==> config.mk <==
export PLATFORM = ihp-sg13g2
export DESIGN_NAME = des_perm_pipe
export DESIGN_NICKNAME = d
export VERILOG_FILES = /design/src/rtl/des_perm_pipe.sv
export SDC_FILE = /design/constraint.sdc
export NUM_CORES = 1
export LEC_CHECK = 0
export BUFFER_PORTS_ARGS = -buffer_cell sg13g2_buf_2
export CORE_MARGIN = 20
export CORE_UTILIZATION = 35
export DETAILED_ROUTE_END_ITERATION = 6
export PLACE_DENSITY_LB_ADDON = 0.3
export SETUP_SLACK_MARGIN = 0.5
export SYNTH_ARGS = -nofsm -noshare
export SYNTH_HDL_FRONTEND = slang
export SYNTH_SLANG_ARGS = --single-unit
==> constraint.sdc <==
create_clock -name CLK -period 1.6 [get_ports CLK]
set_clock_uncertainty 0.2 [all_clocks]
set_input_delay 0.24 -clock CLK [delete_from_list [all_inputs] [get_ports CLK]]
set_output_delay 0.24 -clock CLK [all_outputs]
set_load 0.01 [all_outputs]
==> src/rtl/des_perm_pipe.sv <==
// des_perm_pipe: pipelined DES FP/IP/swap-FP/bypass permutation stream stage; `define DES_PERM_CNT_EN adds PERF_CNT
module des_perm_pipe #(
  parameter int LANES  = 1,
  parameter int STAGES = 2
) (
  input  logic                CLK,
  input  logic                RST_N,
  input  logic                IN_VALID,
  output logic                IN_READY,
  input  logic [1:0]          IN_MODE,
  input  logic [64*LANES-1:0] IN_DATA,
  output logic                OUT_VALID,
  input  logic                OUT_READY,
  output logic [1:0]          OUT_MODE,
  output logic [64*LANES-1:0] OUT_DATA
`ifdef DES_PERM_CNT_EN
  ,
  output logic [15:0]         PERF_CNT
`endif
);
  localparam int W = 64 * LANES;

  function automatic int fp_src(input int i);
    return (i % 8) % 2 == 0 ? 39 + 4 * (i % 8) - i / 8 : 4 * (i % 8) + 3 - i / 8;
  endfunction

  logic [W-1:0] fp_x, fp_s, ip_x, xf_d;
  logic run_q, in_fire;
  logic [STAGES-1:0] v_q, ld;
  logic [STAGES-1:0][1:0] m_q;
  logic [STAGES-1:0][W-1:0] d_q;

  for (genvar l = 0; l < LANES; l++) begin : g_lane
    logic [63:0] x, sw;
    assign x  = IN_DATA[64*l +: 64];
    assign sw = {x[31:0], x[63:32]};
    for (genvar i = 0; i < 64; i++) begin : g_bit
      localparam int P = fp_src(i);
      assign fp_x[64*l+i] = x[P];
      assign fp_s[64*l+i] = sw[P];
      assign ip_x[64*l+P] = x[i];
    end
  end

  // transform selected by the incoming mode, ahead of stage 0
  always_comb xf_d = IN_MODE == 2'b00 ? fp_x : IN_MODE == 2'b01 ? ip_x : IN_MODE == 2'b10 ? IN_DATA : fp_s;

  // a stage may load when output drains or any stage at or after it is empty
  always_comb for (int s = 0; s < STAGES; s++) ld[s] = OUT_READY || !(&(v_q | STAGES'((1 << s) - 1)));

  assign IN_READY  = run_q && ld[0];
  assign in_fire   = IN_VALID && IN_READY;
  assign OUT_VALID = v_q[STAGES-1];
  assign OUT_MODE  = m_q[STAGES-1];
  assign OUT_DATA  = d_q[STAGES-1];

  // pipeline shift with bubble collapse; data only captured when a valid entry arrives
  always_ff @(posedge CLK or negedge RST_N) begin
    if (!RST_N) begin
      run_q <= 1'b0;
      v_q   <= '0;
      m_q   <= '0;
      d_q   <= '0;
    end else begin
      run_q <= 1'b1;
      for (int s = 0; s < STAGES; s++) begin
        if (ld[s]) begin
          v_q[s] <= s == 0 ? in_fire : v_q[s == 0 ? 0 : s - 1];
          if (s == 0 ? in_fire : v_q[s == 0 ? 0 : s - 1]) begin
            m_q[s] <= s == 0 ? IN_MODE : m_q[s == 0 ? 0 : s - 1];
            d_q[s] <= s == 0 ? xf_d : d_q[s == 0 ? 0 : s - 1];
          end
        end
      end
    end
  end

`ifdef DES_PERM_CNT_EN
  logic [15:0] cnt_q;
  assign PERF_CNT = cnt_q;
  // saturating count of output transfers
  always_ff @(posedge CLK or negedge RST_N) begin
    if (!RST_N) cnt_q <= '0;
    else if (OUT_VALID && OUT_READY && cnt_q != 16'hFFFF) cnt_q <= cnt_q + 16'd1;
  end
`endif
endmodule

==> Word level (Yosys, flattened, before mapping) <==
Index checks and enable logic that the tools add are counted.
{ "totals": {"word_cells": 22, "ff_bits": 135, "input_bits": 70, "out_inout_bits": 68} }
{ "classes": {"n_reduce_logical": 10, "mux": 3, "eq_ne": 2} }
{ "op_table": {"columns": ["operator", "n"], "rows": [
  ["2-to-1 mux 64 bit", 3],
  ["AND reduction 2 bit", 3],
  ["== test 2 x 1 -> 1 bit, second input constant", 1],
  ["== test 2 bit, second input constant", 1],
  ["logical AND 1 bit", 2],
  ["logical NOT 1 bit", 2],
  ["logical NOT 2 bit", 1],
  ["logical OR 1 bit", 2]
]} }

==> Logic depth before layout (Yosys ltp) <==
Gate-level depths: netlist (run 1).
{ "logic_depth": {"ltp_word": 6, "depth_mapped": 6, "mapped_depth_nobuf": 3} }

==> Worst setup path before layout (run 1) <==
Ideal clock, no wire load.
{ "synth_timing": {"path_kind": "in2reg", "startpoint": "input OUT_READY", "endpoint": "register d_q[37] (netlist bit)", "setup_slack_ps": 439, "t_required_ps": 1278, "stages": 6, "arrival_time_ps": 839, "cell_sequence": "nand3b_1 -> nand3_1 -> buf_8 -> buf_16 -> buf_16 -> mux2_1"} }
{ "synth_between": {"elab_chain_len": 4} }
{ "synth_lines": {"columns": ["item", "line", "text"], "rows": [
  ["start: declaration", "13", "input logic OUT_READY,"],
  ["logical OR 1 bit (*)", "49", "always_comb for (int s = 0; s < STAGES; s++) ld[s] = OUT_READY || !(&(v_q | STAGES'((1 << s) - 1)));"],
  ["logical AND 1 bit", "51", "assign IN_READY = run_q && ld[0];"],
  ["logical AND 1 bit", "52", "assign in_fire = IN_VALID && IN_READY;"],
  ["AND reduction 2 bit (no source line) (*)", null, null],
  ["end signal: indexed assignment", "71", "d_q[s] <= s == 0 ? xf_d : d_q[s == 0 ? 0 : s - 1];"],
  ["end: declaration", "31", "logic [STAGES-1:0][W-1:0] d_q;"]
]} }
Every way passes the cells marked *; elsewhere a longest branch is shown, timed or not.
A chain may end at the register's enable or synchronous reset.

==> Final worst setup path (run 1) <==
{ "layout_timing": {"startpoint": "register v_q[0]", "endpoint": "register v_q[0]"} }
{ "layout_between": {"elab_chain_len": 5} }
{ "layout_lines": {"columns": ["item", "line", "text"], "rows": [
  ["start: declaration", "29", "logic [STAGES-1:0] v_q, ld;"],
  ["start signal: indexed assignment", "68", "v_q[s] <= s == 0 ? in_fire : v_q[s == 0 ? 0 : s - 1];"],
  ["AND reduction 2 bit (*)", "49", null],
  ["logical NOT 1 bit (*)", "49", null],
  ["logical OR 1 bit (*)", "49", null],
  ["logical AND 1 bit", "51", null],
  ["logical AND 1 bit", "52", null]
]} }
Marks and branches as above.

==> flow_summary_export.csv, run 1 <==
group,metric,value,unit
grt,grt_overflow_total,0,
outcome,status,"complete, but fails checks",
place,place_inst,552,
min_path,hp-start,"IN_DATA[43]",
yosys,seq_area_frac_synth,52.7,%
finish,fill_cells,1824,
grt,top_usage_layer,"Metal2",
critical_path,worstPathRequired,1660,ps
floorplanning,die_area,52600,sq um
finish,num_antenna_cells,0,
cts,ctsRootBufferMaster,"buf_8",
finish,syn_to_final_growth,38.6,%
sta,hold_viol,0,
grt,metal2_usage,19.0,%
finish,layout_common_cells,"mux2_1, buf_1, buf_2",
sta,max_slew_margin,88.8,%
floorplanning,start_util,35.8,%
finish,drive_gt1_share,38.9,%
pwr,cellPowerDensity,769,nW/um^2
pwr,power_leakage,1.29,uW
floorplanning,num_io_pins,138,
cts,clk_transition_reported_paths,30,ps
yosys,avgSynthCellArea,28.7,sq um
yosys,synth_cells,437,
pwr,ir_drop,9950,uV
run,max_cap_violations,0,
yosys,synth_top_area_share,52.7,%
sta,setup_tns,0,ps
floorplanning,num_rows,49,
critical_path,cp-start-kind,"flip-flop",
floorplanning,tap_cells,0,
grt,antenna_found_initial,0,
critical_path,critPathMaxFanout,3,
min_path,hp-class,"primary input to flip-flop",
routing,metal3_wirelength,12600,um
yosys,synth_nets,507,
critical_path,rr_startpoint,"v_q[0]",
cts,h-tree-depth,5,
critical_path,path_class,"flip-flop to flip-flop",
grt,grtUsagemetal4,0.226,%
grt,use_metal3,11.6,%
floorplanning,die_y,229,um
grt,grt_use_total,7.49,%
place,dp_slack,95.8,ps
yosys,syn_area,12500,sq um
routing,dr_wl_metal4,583,um
yosys,ys_warn_count,1,
grt,first_global_vias,5042,
cts,cts_buffers,49,
routing,wl_metal2,16500,um
cts,cts_tree,"done",
finish,fin_area,17400,sq um
sta,worst_slack,151,ps
critical_path,timing.rr.end,"v_q[0]",
min_path,holdPathStages,3,
routing,postRouteAntennaNets,0,
finish,mostFrequentLayoutCell,"mux2_1",
sta,rsz0062_at_grt,"true",
sta,setup_violations,0,
cts,cts_num_sinks,135,
critical_path,critPathArrivalTime,1510,ps
critical_path,crit_chain,"nand3b_1 -> buf_1 -> buf_1 -> buf_1 -> buf_1 -> buf_1 -> buf_1 -> buf_1 -> buf_2 -> buf_2 -> buf_1 -> buf_1 -> nand2_1",
critical_path,crit_slowest_cell,"dfrbpq_1",
pwr,power,13400,uW
critical_path,reg2reg_depth,13,
routing,post-route-drc-count,0,
routing,routed_wl,29700,um
sta,worst_pin_slew,282,ps
yosys,ys_types,14,
sta,drv_fanout,1,
critical_path,critical-path-max-stage-delay,180,ps
sta,layout_min_cycle_time,1450,ps
outcome,violations,"fanout limit",
finish,layout.nets,798,
place,gp_congestion,0.542,
yosys,post-synth-top-area-cell,"dfrbpq_1",
yosys,synth_area_leaders,"dfrbpq_1, mux2_1, mux4_1, buf_1, buf_8",
grt,grt_pass1_wl,42100,um
critical_path,crit_path_end_kind,"flip-flop",
routing,drt-vias-per-instance,6.21,
routing,wire_per_inst,40.5,um
critical_path,cp_common_cell,"buf_1",
routing,routed-via-count,4549,
floorplanning,chipWidth,229,um
grt,grt_max_degree,17,
cts,clock_path_buffers,3,
sta,max_freq,690,MHz
min_path,holdPathEnd,"d_q[43]",
cts,clk_latency,380,ps
place,portBuffers,137,
critical_path,ff2ff_setup_slack,150,ps
routing,drt_iter0_markers,216,
routing,dr.pass1.iters,4,
finish,instances_no_fill,733,
place,place_area,13500,sq um
sta,finalCritPeriodShare,90.5,%
yosys,synth-seq-cells,135,
sta,slew_violations,0,
place,hpwl,22800,um
floorplanning,core_area,35000,sq um
## sequential cells by signal, indices dropped and copies added (netlist names)
name,count
OUT_DATA,64
d_q,64
OUT_MODE,2
m_q,2
v_q,2
run_q,1
## critical path: cells and delay by family (launching register included)
kind,cells,cell delay (ps)
buffers and inverters,11,780
and+or+nand+nor,2,160
DFF,1,180
## final cells by class
| class | count | area [sq um] | area share [%] |
|---|---|---|---|
| Clock buffer | 49 | 1500 | 8.65 |
| Sequential cell | 135 | 6670 | 38.4 |
| Tie cell | 1 | 7.26 | 0.0417 |
| Multi-Input combinational cell | 206 | 4860 | 28.0 |
| Clock inverter | 7 | 38.1 | 0.219 |
| Timing Repair Buffer | 335 | 4310 | 24.8 |
## stage by stage
stage	hold slack [ps]	util, %
global placement	82.6	38.4
finish	38.3	49.7
detailed placement	87.4	38.4
CTS	13.9	48.2
floorplan	73.5	-
global route	0.402	49.7
## synthesized netlist by cell type
master      n
mux2_1    138
dfrbpq_1  135
buf_1      71
mux4_1     60
buf_8      11
buf_4       5
buf_16      4
buf_2       4
nand2_1     3
nand2b_1    2
and2_1      1
nand3_1     1
nand3b_1    1
tiehi       1
## logic make-up after synthesis
group / count (synthesis) / share of synthesized area (%)
multiplexers: 198 / 38.2
other: 1 / 0.0578
flip-flops: 135 / 52.7
buffers and inverters: 95 / 8.49
AND/OR/NAND/NOR: 8 / 0.564
## per-layer routing
layer   up-vias  part of all wire, %
Metal4        0                  2.0
Metal3       44                   43
Metal5        -                    0
Metal1     2352                    -
Metal2     2153                   55
## report_power, final
| part | internal [uW] | switching [uW] |
|---|---|---|
| registers | 5930 | 420 |
| logic | 1860 | 934 |
| clock network | 2980 | 1240 |
## worst max-delay path by stage
| stage | to | cells past startpoint | from |
|---|---|---|---|
| after floorplan | d_q[37] | 6 | OUT_READY |
| after global placement | d_q[23] | 6 | OUT_READY |
| after detailed placement | d_q[20] | 6 | OUT_READY |
| after CTS | IN_READY | 3 | v_q[1] |
| after global routing | v_q[0] | 13 | v_q[0] |
| final | v_q[0] | 13 | v_q[0] |
## timing repair
action / 4_1_cts / 5_1_grt
setup buffers: 95 / 24
gates resized for setup: 118 / 36
endpoints found under the hold margin: 4 / 0
hold buffers: 6 / 0
pin swaps: 4 / 2
setup endpoints to repair: 193 / 193
(Power assumes the default switching activity.)
==> inputs of run 2 (changes only) <==
--- a/config.mk
+++ b/config.mk
@@ -10,6 +10,7 @@
 export CORE_UTILIZATION = 35
 export DETAILED_ROUTE_END_ITERATION = 6
 export PLACE_DENSITY_LB_ADDON = 0.3
+export RECOVER_POWER = 50
 export SETUP_SLACK_MARGIN = 0.5
 export SYNTH_ARGS = -nofsm -noshare
 export SYNTH_HDL_FRONTEND = slang
==> flow_summary_export.csv, run 2 (synthesized netlist as in run 1, its figures left out) <==
group,metric,value,unit
finish,fin_util,49.4,%
critical_path,critPathArrivalTime,1500,ps
sta,rsz0062_at_grt,"true",
critical_path,cp-start-kind,"flip-flop",
sta,slew_violations,0,
outcome,violations,"fanout limit",
floorplanning,chipWidth,229,um
place,gp_congestion,0.542,
place,portBuffers,137,
cts,ctsRootBufferMaster,"buf_8",
finish,fill_cells,1848,
critical_path,crit_path_end_kind,"flip-flop",
routing,routed-via-count,4571,
floorplanning,start_util,35.8,%
sta,drv_fanout,1,
pwr,ir_drop,9860,uV
floorplanning,die_y,229,um
sta,layout_min_cycle_time,1440,ps
routing,routed_wl,29600,um
routing,drt-vias-per-instance,6.24,
finish,mostFrequentLayoutCell,"buf_1",
finish,fin_area,17300,sq um
cts,cts_num_sinks,135,
finish,drive_gt1_share,33.3,%
pwr,cellPowerDensity,769,nW/um^2
finish,layout.nets,798,
grt,first_global_vias,5042,
sta,finalCritPeriodShare,90.1,%
finish,num_antenna_cells,0,
finish,layout_common_cells,"buf_1, mux2_1, dfrbpq_1",
critical_path,path_class,"flip-flop to flip-flop",
sta,worst_pin_slew,282,ps
cts,cts_buffers,49,
place,place_area,13500,sq um
floorplanning,core_area,35000,sq um
floorplanning,num_io_pins,138,
floorplanning,die_area,52600,sq um
sta,holdWs,45.5,ps
grt,grt_pass1_wl,42100,um
cts,clk_latency,370,ps
run,max_cap_violations,0,
grt,grt_use_total,7.49,%
sta,setup_violations,0,
outcome,status,"complete, but fails checks",
sta,max_slew_margin,88.7,%
cts,clk_transition_reported_paths,30,ps
pwr,power,13300,uW
routing,post-route-drc-count,0,
grt,grt_max_degree,17,
sta,max_freq,694,MHz
place,hpwl,22800,um
grt,antenna_found_initial,0,
routing,postRouteAntennaNets,0,
cts,h-tree-depth,5,
min_path,hp-class,"primary input to flip-flop",
sta,setup_tns,0,ps
cts,clock_path_buffers,3,
floorplanning,tap_cells,0,
grt,grt_overflow_total,0,
critical_path,worstPathRequired,1660,ps
routing,drt_iter0_markers,178,
sta,hold_viol,0,
critical_path,critPathMaxFanout,3,
routing,dr.pass1.iters,4,
finish,syn_to_final_growth,37.9,%
routing,wire_per_inst,40.4,um
pwr,power_leakage,1.29,uW
cts,cts_tree,"done",
floorplanning,num_rows,49,
==> run 2: layout make-up <==
class	instances	area, sq um	area share, %
clock buffer	49	1500	8.70
clock inverter	7	38.1	0.220
multi-input combinational	206	4860	28.1
sequential	135	6650	38.4
tie	1	7.26	0.0420
timing repair buffer	335	4240	24.5
==> run 2: what timing repair did <==
action,4_1_cts,5_1_grt
hold buffers,6,0
gates cloned,0,0
setup buffers,95,24
endpoints found under the setup margin,193,193
pin swaps,4,2
endpoints found under the hold margin,4,0
resized for setup,118,36
==> run 2: where the power goes <==
group | internal [uW] | total (uW) | switching, uW
sequential | 5900 | 6320 | 417
combinational | 1820 | 2760 | 938
clock | 2970 | 4210 | 1240
total | 10700 | 13300 | 2590
==> run 2: final timing paths <==
kind                                  start           to  slack, ps  depth (start not counted)
worst max-delay path                 v_q[0]       v_q[0]        160                         13
worst min-delay path            IN_DATA[50]      d_q[44]         50                          3
worst max register to register       v_q[0]       v_q[0]        160                         13
worst min register to register       m_q[1]  OUT_MODE[1]        110                          1
max in group asynchronous             RST_N      d_q[36]        600                          3
min in group asynchronous             RST_N       d_q[0]        240                          2
==> run 2: layer usage <==
layer	routed length, um	GRT usage, %
Metal5	37	0
Metal4	814	0.226
Metal3	12600	11.6
Metal2	16200	19.0
==> run 2: per-stage QoR <==
step           cells  setup WS, ps
6_report         733           159
2_1_floorplan    437           445
4_1_cts          709           243
3_3_place_gp     552           143
5_1_grt          733           107
3_5_place_dp     552          95.8
==> run 2: critical path: stages, from the launching register on <==
cell and delay [ps]:
dfrbpq_1 180, nand3b_1 130, buf_1 100, buf_1 80
buf_1 70, buf_1 70, buf_1 70, buf_1 60
buf_1 60, buf_2 70, buf_2 70, buf_1 60
buf_1 60, nand2_1 30
